===== config.mk =====
export PLATFORM = asap7
export DESIGN_NAME = hazard_filter
export DESIGN_NICKNAME = d
export VERILOG_FILES = /design/src/rtl/hazard_filter.sv
export SDC_FILE = /design/constraint.sdc
export NUM_CORES = 1
export LEC_CHECK = 0
export ABC_AREA = 0
export BUFFER_PORTS_ARGS = -buffer_cell BUFx4_ASAP7_75t_R
export CAP_MARGIN = 20
export CELL_PAD_IN_SITES_DETAIL_PLACEMENT = 1
export CELL_PAD_IN_SITES_GLOBAL_PLACEMENT = 1
export CORE_AREA = 2 2 7.8 8
export CORNER = WC
export CTS_CLUSTER_SIZE = 16
export DETAILED_ROUTE_END_ITERATION = 7
export DIE_AREA = 0 0 9.8 10
export PLACE_DENSITY = 0.86
export SYNTH_ARGS = -nofsm -noshare
export SYNTH_HDL_FRONTEND = slang
export SYNTH_SLANG_ARGS = --single-unit

===== constraint.sdc =====
# times in ps, capacitances in fF
create_clock -name clk -period 650 [get_ports clk]
set_input_delay 32.5 -clock clk [delete_from_list [all_inputs] [get_ports clk]]
set_output_delay 32.5 -clock clk [all_outputs]
set_load 1 [all_outputs]

===== src/rtl/hazard_filter.sv =====
// hazard_filter
//   Debounce / glitch filter placed directly after the hazard-corrected
//   3-input combinational block. The raw block output is synchronised and
//   must hold a new level for STABLE_CYCLES consecutive enabled samples
//   before it reaches dout. Every candidate transition that collapses early
//   (static hazard or runt pulse) is reported as a one-cycle glitch pulse and
//   counted in a saturating counter.
//
// Build option:
//   HAZARD_FILTER_SYNC_EN defined   : 2-flop input synchroniser,
//                                     latency 2+STABLE_CYCLES edges
//   HAZARD_FILTER_SYNC_EN undefined : single capture flop,
//                                     latency 1+STABLE_CYCLES edges
//
// Parameters:
//   STABLE_CYCLES  samples a new level must persist (1..15)
//   CNT_W          width of the glitch counter
//
// Ports:
//   clk         system clock, rising edge
//   rst         synchronous active-high reset
//   din         raw combinational output (asynchronous to clk)
//   en          sampling enable; 0 freezes filter state, synchroniser still runs
//   clr_cnt     synchronous clear of glitch_cnt / sat
//   dout        filtered level
//   rise, fall  one-cycle pulses on dout 0->1 / 1->0
//   glitch      one-cycle pulse when a candidate transition aborts
//   glitch_cnt  saturating count of aborted transitions
//   sat         high while glitch_cnt is all ones
module hazard_filter #(
  parameter int STABLE_CYCLES = 3,
  parameter int CNT_W         = 8
) (
  input  logic             clk,
  input  logic             rst,
  input  logic             din,
  input  logic             en,
  input  logic             clr_cnt,
  output logic             dout,
  output logic             rise,
  output logic             fall,
  output logic             glitch,
  output logic [CNT_W-1:0] glitch_cnt,
  output logic             sat
);

`ifdef HAZARD_FILTER_SYNC_EN
  localparam int SYNC_DEPTH = 2;
`else
  localparam int SYNC_DEPTH = 1;
`endif

  localparam logic [3:0] STABLE_LIM = 4'(STABLE_CYCLES);

  typedef enum logic {STABLE, CANDIDATE} state_t;

  // ---------------------------------------------------------------- capture
  logic [SYNC_DEPTH-1:0] sync_reg;
  logic                  din_s;

  generate
    for (genvar gi = 0; gi < SYNC_DEPTH; gi++) begin : g_sync
      always_ff @(posedge clk) begin
        if (rst) begin
          sync_reg[gi] <= 1'b0;
        end else if (gi == 0) begin
          sync_reg[gi] <= din;
        end else begin
          sync_reg[gi] <= sync_reg[(gi == 0) ? 0 : gi-1];
        end
      end
    end
  endgenerate

  assign din_s = sync_reg[SYNC_DEPTH-1];

  // ------------------------------------------------------------ filter state
  state_t           state_reg,  state_next;
  logic [3:0]       run_reg,    run_next;
  logic             dout_reg,   dout_next;
  logic             rise_reg,   rise_next;
  logic             fall_reg,   fall_next;
  logic             glitch_reg, glitch_next;
  logic [CNT_W-1:0] cnt_reg,    cnt_next;
  logic             sat_reg,    sat_next;
  logic             abort;
  logic [3:0]       run_inc;

  assign run_inc = run_reg + 4'd1;

  always_comb begin
    state_next  = state_reg;
    run_next    = run_reg;
    dout_next   = dout_reg;
    rise_next   = 1'b0;
    fall_next   = 1'b0;
    glitch_next = 1'b0;
    abort       = 1'b0;

    if (en) begin
      case (state_reg)
        STABLE: begin
          if (din_s != dout_reg) begin
            if (STABLE_CYCLES == 1) begin
              // A single differing sample is already enough: no candidate phase.
              dout_next = din_s;
              rise_next = din_s;
              fall_next = ~din_s;
            end else begin
              state_next = CANDIDATE;
              run_next   = 4'd1;
            end
          end
        end
        CANDIDATE: begin
          if (din_s == dout_reg) begin
            // Input fell back before qualifying: hazard / runt pulse.
            abort       = 1'b1;
            glitch_next = 1'b1;
            run_next    = 4'd0;
            state_next  = STABLE;
          end else if (run_inc == STABLE_LIM) begin
            dout_next  = din_s;
            rise_next  = din_s;
            fall_next  = ~din_s;
            run_next   = 4'd0;
            state_next = STABLE;
          end else begin
            run_next = run_inc;
          end
        end
        default: begin
          state_next = STABLE;
          run_next   = 4'd0;
        end
      endcase
    end

    // A clear coinciding with an abort keeps that abort in the count.
    cnt_next = cnt_reg;
    if (clr_cnt) begin
      cnt_next = abort ? CNT_W'(1) : '0;
    end else if (abort && (cnt_reg != '1)) begin
      cnt_next = cnt_reg + CNT_W'(1);
    end
    sat_next = &cnt_next;
  end

  always_ff @(posedge clk) begin
    if (rst) begin
      state_reg  <= STABLE;
      run_reg    <= 4'd0;
      dout_reg   <= 1'b0;
      rise_reg   <= 1'b0;
      fall_reg   <= 1'b0;
      glitch_reg <= 1'b0;
      cnt_reg    <= '0;
      sat_reg    <= 1'b0;
    end else begin
      state_reg  <= state_next;
      run_reg    <= run_next;
      dout_reg   <= dout_next;
      rise_reg   <= rise_next;
      fall_reg   <= fall_next;
      glitch_reg <= glitch_next;
      cnt_reg    <= cnt_next;
      sat_reg    <= sat_next;
    end
  end

  assign dout       = dout_reg;
  assign rise       = rise_reg;
  assign fall       = fall_reg;
  assign glitch     = glitch_reg;
  assign glitch_cnt = cnt_reg;
  assign sat        = sat_reg;

endmodule


# Word level (Yosys, flattened, before mapping)
# Cells that the tools add are included.
op_classes:
  n_addsub: 2
  n_eq_ne: 5
  mux: 14
  n_bitwise: 5
  reduce_logical: 5
ops:
  columns: ["operator", "count"]
  rows:
  - ["$mux W8", 2]
  - ["$mux W4", 3]
  - ["$add A8 B1 Y8 const B", 1]
  - ["$ne A8 B8 Y1 const B", 1]
  - ["$pmux W4 S2", 1]
  - ["$reduce_and A8 Y1", 1]
  - ["$mux W1", 7]
  - ["$not A1 Y1", 5]
  - ["$reduce_or A5 Y1", 1]
  - ["$add A4 B1 Y4 const B", 1]
  - ["$eq A4 B2 Y1 const B", 1]
  - ["$reduce_and A4 Y1", 1]
  - ["$ne A2 B2 Y1 const B", 1]
  - ["$pmux W1 S2", 1]
  - ["$reduce_and A2 Y1", 1]
  - ["$eq A1 B1 Y1", 1]
  - ["$logic_and A1 B1 Y1", 1]
  - ["$ne A1 B1 Y1", 1]
word_totals:
  reg_bits: 19
  out_inout_bits: 13
  word_cells: 40

# Depth between registers and ports, before layout
# Gate-level depths: netlist (run 1).
logic_depth:
  word_depth: 8
  ltp_mapped: 6
  depth_no_buf: 5

# Worst setup path before layout (run 1)
# Ideal clock, no wire load.
synth_path:
  kind: "reg2reg"
  from: "reg dout_reg, in the netlist dout"
  to: "reg sat_reg, in the netlist sat"
  arrival_ps: 368.8
  path_slack_ps: 251.2
  path_stages_with_launch: 6
  path_cell_list: "DFFHQNx1 > XOR2x2 > OR4x1 > NAND2x1 > AND5x1 > AND5x2"
synth_between:
  elab_chain_cells: 8
  word_cells_on_any_way: 9
  cone_classes: "eq/ne: 1; mux: 6; reduce/logical: 2"
synth_lines:
  columns: ["element", "line_no", "rtl"]
  rows:
  - ["from (decl)", "80", "logic dout_reg, dout_next;"]
  - ["from (signal assigned)", "162", "dout_reg <= dout_next;"]
  - ["$eq A1 B1 Y1 *", "116", "if (din_s == dout_reg) begin"]
  - ["$mux W1 *", "116", null]
  - ["$mux W1 * (2 in a row)", null, null]
  - ["$logic_and A1 B1 Y1", "143", "end else if (abort && (cnt_reg != '1)) begin"]
  - ["$mux W8", "143", null]
  - ["$mux W8 *", "141", "if (clr_cnt) begin"]
  - ["$reduce_and A8 Y1 *", "146", "sat_next = &cnt_next;"]
  - ["to (signal assigned)", "167", "sat_reg <= sat_next;"]
  - ["to (decl)", "85", "logic sat_reg, sat_next;"]
# Every way passes the cells marked *; elsewhere a longest branch is shown, timed or not.
# A chain may end at the register's enable or synchronous reset.

# Final worst setup path (run 1)
# Same ends and word-level chain as after synthesis.

==> impl_metrics.json, run 1 <==
{
  "fmaxAchievable_mhz": 2370,
  "ys_seq_area_share_pct": 38.0,
  "viasPerCell": 5.71,
  "cts_tree": "done",
  "max_slew_margin_pct": 71.6,
  "cellLeakagePower_nw": 242,
  "fp.dieH_um": 10,
  "path_max_fanout": 7,
  "drt_wl_total_um": 270,
  "route.vias.total": 1034,
  "cts-buffers-inserted": 3,
  "first_global_vias": 1011,
  "rrSetupSlack_ps": 229,
  "hp-start": "rst",
  "n_fill_cell": 249,
  "clockRootBuffer": "BUFx2",
  "slew_violations": 0,
  "finalSetupViolCount": 0,
  "hold_violations": 0,
  "overflow": 0,
  "power_density_mw_per_mm2": 2500,
  "firstDrtPassIters": 2,
  "power_frac_seq_pct": 62.7,
  "finalSetupTns_ps": 0,
  "h-tree-depth": 1,
  "clk_pin_slew_ps": 50,
  "netSwitchingPower_mw": 0.0103,
  "p_sw_share_pct": 23.2,
  "synth_area_um2": 14.6,
  "n_antenna_cell": 0,
  "post-cts-setup-buffers": 0,
  "synth.distinct_cells": 32,
  "synthCells": 118,
  "outcome": "completed",
  "crit_type": "reg2reg",
  "grt_max_degree": 11,
  "totalPowerFinal_mw": 0.0444,
  "routabilityCongestion": 0.491,
  "num_io_pins": 18,
  "area_growth_pct": 21.5,
  "layout_commonest_cell": "INVx1",
  "avgSynthCellArea_um2": 0.124,
  "coreArea_um2": 32.5,
  "hp-class": "in2reg",
  "synth_top_area_share_pct": 38.0,
  "mostFrequentLayoutCells": "27 x INVx1, 19 x DFFHQNx1, 17 x BUFx4",
  "layout_setup_ws_ps": 229,
  "synth_nets": 123,
  "hold_end": "run_reg[1]",
  "holdPathStages": 3,
  "pre_cts_slack_ps": 234,
  "nNetsFinal": 145,
  "cp_data_arrival_time_ps": 468,
  "start_util_pct": 44.9,
  "synth_area_leaders": "DFFHQNx1 38%, INVx1 8.1%, OR3x1 4.8%",
  "dpl.hpwl_um": 226,
  "wire_per_inst_um": 1.49,
  "largest_reg_flops": 8,
  "port_buffers": 17,
  "cap_violations": 0,
  "ys_ff_latch": 19,
  "worstSetupStartpoint": "dout",
  "fin_crit_sh_pct": 64.8,
  "timing.rr.end": "sat",
  "die_w_um": 9.80,
  "drc": 0,
  "row_count": 21,
  "die_area_um2": 98.0,
  "ys_warn_count": 1,
  "period_needed_ps": 421,
  "clockBufferDepth": 2,
  "intPower_mw": 0.0338,
  "power_frac_clock_pct": 29.3,
  "track_usage_pct": 3.42,
  "end_kind": "flop",
  "drtIter0Drc": 49,
  "cts_sinks": 19,
  "worstPathRequired_ps": 697,
  "tightest_slew_ps": 90.9,
  "drive_above_1_share_pct": 34.5,
  "antenna_left": 0,
  "ir_drop_uv": 1410,
  "r2r_cells": 5,
  "clkLatencyLatePin_ps": 67,
  "combinationalPowerShare_pct": 8.0,
  "cp-start-kind": "flop",
  "timing.rr.start": "dout",
  "fin_hold_ws_ps": 15.3,
  "grt_pass1_wl_um": 447,
  "rsz0062_at_grt": "false",
  "synth_top_cell_by_area": "DFFHQNx1",
  "fin_skew_ps": 5.75
}
## synthesized netlist by cell type (all sizes together)
library cell	instances
NAND2	3
AND4	1
XNOR2	3
NOR2	4
INV	27
XOR2	1
AOI211	1
OA21	5
DFFHQN	19
AO21	6
OR2	4
OR5	1
NAND3	1
AO221	1
NOR3	3
AND3	4
OAI22	1
OAI21	1
AND2	6
OA211	3
BUF	3
AOI21	2
AO32	1
OR3	8
AND5	2
OR4	7
## how the worst max path moves through the flow
stage | end | slack, ps | cells past startpoint
after global placement | sat | 237 | 5
after floorplan | sat | 251 | 5
after detailed placement | sat | 234 | 5
after CTS | sat | 230 | 5
after global routing | sat | 222 | 5
final | sat | 229 | 5
## cell type report
cell class,count,area (µm²),share of cell area [%]
clock buffer,4,0.292,1.65
inverter,27,1.18,6.67
multi-input combinational,69,7.52,42.5
sequential,19,5.54,31.3
tap,42,1.22,6.91
timing repair buffer,20,1.95,11.0
## what timing repair did
action | in CTS | in global routing
hold endpoints to repair | 4 | 1
gates resized for setup | 0 | 0
hold buffers | 2 | 1
## power by group through the flow
stage / Sequential (mW) / Combinational (mW) / Clock [mW]
5_1_grt: 0.0278 / 0.00375 / 0.0140
4_1_cts: 0.0278 / 0.00349 / 0.0131
3_3_place_gp: 0.0290 / 0.00327 / 0
6_report: 0.0278 / 0.00356 / 0.0130
2_1_floorplan: 0.0289 / 0.00235 / 0
3_5_place_dp: 0.0290 / 0.00333 / 0
## per-layer routing
| layer | GRT usage (%) | wire length (µm) |
|---|---|---|
| M3 | 6.87 | 129 |
| M5 | 1.35 | 11 |
| M6 | 0 | 0 |
| M7 | 0 | 0 |
| M2 | 6.95 | 111 |
| M4 | 1.47 | 17 |
## worst max-delay path: stages (launching register included)
cell and delay (ps):
DFFHQNx1 108, XOR2x2 67, OR4x1 73, NAND2x1 26, AND5x1 67, AND5x2 59
## cell families after synthesis
group	share of synthesized area, %
AND/OR/NAND/NOR	31.2
flip-flops	38.0
XOR/XNOR	4.50
buffers and inverters	10.4
AO/OA/AOI/OAI	15.9
## per-stage QoR
step           instance area (µm²)  util (%)  std cells
2_1_floorplan                 14.6         -        118
3_3_place_gp                  17.2      53.0        174
3_5_place_dp                  17.2      53.0        174
4_1_cts                       17.6      54.4        180
5_1_grt                       17.7      54.6        181
6_report                      17.7      54.6        181
Note: power is estimated with default switching activity, not from simulation.
==> inputs of run 2 (changes only) <==
--- a/config.mk
+++ b/config.mk
@@ -10,12 +10,12 @@
 export CAP_MARGIN = 20
 export CELL_PAD_IN_SITES_DETAIL_PLACEMENT = 1
 export CELL_PAD_IN_SITES_GLOBAL_PLACEMENT = 1
-export CORE_AREA = 2 2 7.8 8
+export CORE_AREA = 2 2 8.3 8.5
 export CORNER = WC
 export CTS_CLUSTER_SIZE = 16
 export DETAILED_ROUTE_END_ITERATION = 7
-export DIE_AREA = 0 0 9.8 10
-export PLACE_DENSITY = 0.86
+export DIE_AREA = 0 0 10.3 10.5
+export PLACE_DENSITY = 0.78
 export SYNTH_ARGS = -nofsm -noshare
 export SYNTH_HDL_FRONTEND = slang
 export SYNTH_SLANG_ARGS = --single-unit
==> constraint.sdc (replaced) <==
# times in ps, capacitances in fF
create_clock -name clk -period 350 [get_ports clk]
set_input_delay 17.5 -clock clk [delete_from_list [all_inputs] [get_ports clk]]
set_output_delay 17.5 -clock clk [all_outputs]
set_load 1 [all_outputs]
==> run 2 against run 1 <==
  * The flow now finishes with violations (setup timing)
  * Combinational power grew to 2.7 times the previous value
  * Flip-flop and latch count is the same
  * Highest routed layer unchanged
  * Critical path depth is the same
  * Clock skew grew 1.8 ps
  * Die area grew 10%
  * Clock power grew 150%
  * Wire length grew 24%
==> impl_metrics.json, run 2 (synthesized netlist as in run 1, its figures left out) <==
{
  "outcome": "complete, but fails checks",
  "violations": "setup timing",
  "pre_cts_slack_ps": -40.8,
  "grt_pass1_wl_um": 551,
  "crit_top_cell": "OR4x1",
  "fp.dieH_um": 10.5,
  "layout_commonest_cell": "BUFx2",
  "firstDrtPassIters": 2,
  "num_io_pins": 18,
  "drtIter0Drc": 10,
  "cellLeakagePower_nw": 301,
  "slew_violations": 0,
  "drt_wl_total_um": 335,
  "n_antenna_cell": 0,
  "power_density_mw_per_mm2": 4530,
  "viasPerCell": 5.53,
  "cts_sinks": 19,
  "cp_cell_sequence": "OR4x1 -> OR4x1 -> OAI21x1 -> AND3x1 -> AND5x2",
  "cp_data_arrival_time_ps": 449,
  "post-route-util_pct": 53.2,
  "fin_skew_ps": 7.60,
  "ir_drop_uv": 1790,
  "tightest_slew_ps": 72.3,
  "largest_reg_flops": 8,
  "hold_violations": 0,
  "cts-buffers-inserted": 3,
  "timing.rr.start": "glitch_cnt[0]",
  "crit_buf_inv": 0,
  "cts_tree": "done",
  "dpl.hpwl_um": 277,
  "drive_above_1_share_pct": 48.0,
  "wl_m2_um": 131,
  "fin_hold_ws_ps": 5.40,
  "nNetsFinal": 177,
  "max_slew_margin_pct": 77.4,
  "max_stage_delay_ps": 102,
  "row_count": 23,
  "rsz0062_at_grt": "true",
  "wire_per_inst_um": 1.54,
  "start_util_pct": 37.8,
  "wl_m3_um": 173,
  "layout_setup_ws_ps": -50.8,
  "clkLatencyLatePin_ps": 70,
  "area_growth_pct": 40.8,
  "mostFrequentLayoutCells": "31 x BUFx2, 27 x INVx1, 19 x DFFHQNx1",
  "antenna_left": 0,
  "routabilityCongestion": 0.480,
  "port_buffers": 17,
  "grt_max_degree": 12,
  "cap_violations": 0,
  "cp_top_family": "simple AND/OR/NAND/NOR gates",
  "track_usage_pct": 3.93,
  "first_global_vias": 1224,
  "worstSetupStartpoint": "glitch_cnt[0]",
  "hp-class": "in2reg",
  "overflow": 0,
  "finalSetupViolCount": 7,
  "crit_type": "reg2reg",
  "die_area_um2": 108,
  "clockBufferDepth": 2,
  "cp-start-kind": "flop",
  "end_kind": "flop",
  "h-tree-depth": 1,
  "coreArea_um2": 38.6,
  "path_max_fanout": 5,
  "clockRootBuffer": "BUFx2",
  "clk_pin_slew_ps": 55,
  "fmaxAchievable_mhz": 2500,
  "hp-start": "din",
  "m4_length_um": 19,
  "route.vias.total": 1199,
  "die_w_um": 10.3,
  "drc": 0,
  "finalSetupTns_ps": -147,
  "period_needed_ps": 401,
  "cp_slowest_cell": "DFFHQNx1",
  "fin_crit_sh_pct": 115,
  "worstPathRequired_ps": 398
}
## run 2: cell types whose count changed in the layout (fill, tap and decap cells not counted)
cell and delta:
AO21x1 -1, AO21x2 +1, BUFx10 +1, BUFx2 +24, BUFx3 +6, BUFx6f +1, NAND2x1 -1, NAND2x2 +1
## run 2: final timing paths
path | endpoint | slack (ps) | depth (start not counted)
worst max-delay path | sat | -51 | 5
worst min-delay path | din_s | 5 | 3
worst max register to register | sat | -51 | 5
worst min register to register | run_reg[2] | 97 | 1
## run 2: repair_timing
action / 4_1_cts / 5_1_grt
cloned: 0 / 0
resized for setup: 3 / 8
hold buffers: 5 / 0
pin swaps: 7 / 7
setup buffers: 1 / 3
endpoints found under the setup margin: 6 / 13
hold endpoints to repair: 7 / 0
## run 2: through the flow
stage | cells | area [µm²] | power (mW)
4_1_cts | 215 | 20.2 | 0.0925
2_1_floorplan | 118 | 14.6 | 0.0580
3_3_place_gp | 205 | 19.3 | 0.0612
5_1_grt | 217 | 20.5 | 0.0955
6_report | 217 | 20.5 | 0.0930
3_5_place_dp | 205 | 19.3 | 0.0614
## run 2: layout make-up
type / instances / area, µm²
Clock buffer: 4 / 0.423
Fill cell: 299 / 18.0
Inverter: 27 / 1.18
Multi-Input combinational cell: 69 / 7.60
Sequential cell: 19 / 5.54
Tap cell: 46 / 1.34
Timing Repair Buffer: 52 / 4.45
## run 2: report_power, final
part	internal, mW	leakage, nW	switching (mW)
clock network	0.0163	7.07	0.0160
registers	0.0508	48.3	0.000394
logic	0.00481	245	0.00452
## run 2: layer usage
metal	track usage (%)	part of all wire, %
M7	0	0
M6	0	0
M5	1.41	3.3
M4	1.39	5.7
M3	8.73	52
M2	7.39	39
## run 2: worst min-delay path, stage by stage
cell and delay, ps:
BUFx2 23, BUFx4 36, AND2x2 29
==> inputs of run 3 (changes only) <==
--- a/config.mk
+++ b/config.mk
@@ -16,6 +16,7 @@
 export DETAILED_ROUTE_END_ITERATION = 7
 export DIE_AREA = 0 0 10.3 10.5
 export PLACE_DENSITY = 0.78
+export SETUP_SLACK_MARGIN = 15.0
 export SYNTH_ARGS = -nofsm -noshare
 export SYNTH_HDL_FRONTEND = slang
 export SYNTH_SLANG_ARGS = --single-unit
==> run 3 against run 2 <==
  * The flow still finishes with violations (setup timing)
  * Register-to-register slack improved by 5 ps
  * Final cell count unchanged
  * Clock-buffer cell count did not move
==> impl_metrics.json, run 3 (synthesized netlist as in run 1, its figures left out) <==
{
  "cap_violations": 0,
  "hold_end": "din_s",
  "power_density_mw_per_mm2": 4160,
  "wire_per_inst_um": 1.54,
  "power_frac_seq_pct": 59.7,
  "slew_violations": 0,
  "finalSetupViolCount": 7,
  "period_needed_ps": 396,
  "finalInstanceArea_um2": 20.6,
  "finalSetupTns_ps": -115,
  "cts_sinks": 19,
  "hp-start": "din",
  "n_antenna_cell": 0,
  "antenna_left": 0,
  "holdPathStages": 3,
  "cp_slowest_cell": "DFFHQNx1",
  "routabilityCongestion": 0.487,
  "layout_commonest_cell": "BUFx2",
  "n_fill_cell": 296,
  "die_w_um": 10.3,
  "worstSetupStartpoint": "glitch_cnt[1]",
  "cts_tree": "done",
  "timing.rr.end": "sat",
  "track_usage_pct": 3.89,
  "combinationalPowerShare_pct": 11.3,
  "max_slew_margin_pct": 76.7,
  "hp-class": "in2reg",
  "fmaxAchievable_mhz": 2530,
  "cts-buffers-inserted": 3,
  "die_area_um2": 108,
  "first_global_vias": 1215,
  "cellLeakagePower_nw": 306,
  "rrSetupSlack_ps": -46,
  "drc": 0,
  "clk_pin_slew_ps": 53,
  "worstPathRequired_ps": 397,
  "hold_violations": 0,
  "outcome": "complete, but fails checks",
  "max_stage_delay_ps": 98,
  "route.vias.total": 1184,
  "grt_max_degree": 11,
  "drive_above_1_share_pct": 49.1,
  "netSwitchingPower_mw": 0.0207,
  "start_util_pct": 37.8,
  "crit_type": "reg2reg",
  "tightest_slew_ps": 74.6,
  "end_kind": "flop",
  "clkLatencyLatePin_ps": 69,
  "mostFrequentLayoutCells": "30 x BUFx2, 26 x INVx1, 19 x DFFHQNx1",
  "area_growth_pct": 41.4,
  "fp.dieH_um": 10.5,
  "cp-start-kind": "flop",
  "rsz0062_at_grt": "true",
  "clockBufferDepth": 2,
  "intPower_mw": 0.0647,
  "coreArea_um2": 38.6,
  "viasPerCell": 5.46,
  "fin_skew_ps": 6.67,
  "path_max_fanout": 3,
  "power_frac_clock_pct": 29.0,
  "h-tree-depth": 1,
  "firstDrtPassIters": 2,
  "cp_cell_sequence": "OR4x1 -> BUFx2 -> NOR3x1 -> OA211x2 -> AND3x1 -> AND5x2",
  "drt_wl_total_um": 335,
  "drtIter0Drc": 1,
  "fin_crit_sh_pct": 113,
  "num_io_pins": 18,
  "clockRootBuffer": "BUFx2",
  "grt_pass1_wl_um": 546,
  "timing.rr.start": "glitch_cnt[1]",
  "cp_data_arrival_time_ps": 443,
  "dpl.hpwl_um": 279,
  "nNetsFinal": 177,
  "ir_drop_uv": 1560,
  "port_buffers": 17,
  "overflow": 0,
  "layout_setup_ws_ps": -45.8,
  "violations": "setup timing",
  "r2r_cells": 6,
  "largest_reg_flops": 8,
  "placed_cell_area_um2": 19.2,
  "row_count": 23,
  "p_sw_share_pct": 24.1
}
run 3: changes by cell type in the layout (fill, tap and decap cells not counted):
cell / before / now
INVx1: 27 / 26
BUFx3: 6 / 7
BUFx2: 31 / 30
AND2x4: 0 / 1
AND2x2: 6 / 5
NAND2x2: 1 / 2
BUFx10: 1 / 0
NAND2x1: 2 / 1
INVx2: 0 / 1
BUFx6f: 1 / 2
run 3: worst max-delay path: cells and delay by family, from the launching register on:
kind	cells	cell delay, ps
DFF	1	98
AOI/OAI and AO/OA	1	49
buffers and inverters	1	36
and+or+nand+nor	4	192
run 3: what timing repair did:
action / CTS / global route
pin swaps: 5 / 8
setup endpoints to repair: 13 / 13
setup buffers: 3 / 5
resized for setup: 8 / 5
hold buffers: 3 / 1
hold endpoints to repair: 7 / 1
gates cloned: 0 / 0
run 3: worst max path at each step:
stage	endpoint	slack [ps]	cells past startpoint
after floorplan	sat	-44	5
after global placement	sat	-35	5
after detailed placement	sat	-39	5
after CTS	sat	-42	5
after global routing	sat	-55	5
final	sat	-46	6
run 3: final cells by class:
type / instances / area, µm² / area share [%]
multi-input cells: 69 / 7.71 / 37.4
flip-flops and latches: 19 / 5.54 / 26.9
repair buffers: 52 / 4.53 / 22.0
well taps: 46 / 1.34 / 6.51
inverters: 27 / 1.20 / 5.80
clock buffers: 4 / 0.292 / 1.41
run 3: power groups by stage:
stage	Sequential, mW	Combinational [mW]	Clock [mW]
final	0.0512	0.00968	0.0248
after CTS	0.0512	0.00900	0.0249
after global placement	0.0534	0.00776	0
after detailed placement	0.0534	0.00795	0
after global routing	0.0512	0.0101	0.0269
after floorplan	0.0537	0.00425	0
run 3: stage by stage:
step / hold slack, ps / utilization [%] / worst slack (ps) / power, mW / instances
2_1_floorplan: 27.1 / - / -44.3 / 0.0580 / 118
6_report: 7.66 / 53.5 / -45.8 / 0.0857 / 217
5_1_grt: 4.05 / 53.5 / -54.8 / 0.0882 / 217
3_5_place_dp: 61.8 / 49.9 / -39.2 / 0.0614 / 204
3_3_place_gp: 58.8 / 49.9 / -35.4 / 0.0612 / 204
4_1_cts: 0.969 / 52.0 / -41.8 / 0.0851 / 212
run 3: metal layers:
layer	wire, µm	global-route usage [%]
M2	129	7.29
M3	191	9.30
M4	10	1.09
M5	5	0.879
M6	0	0
M7	0	0
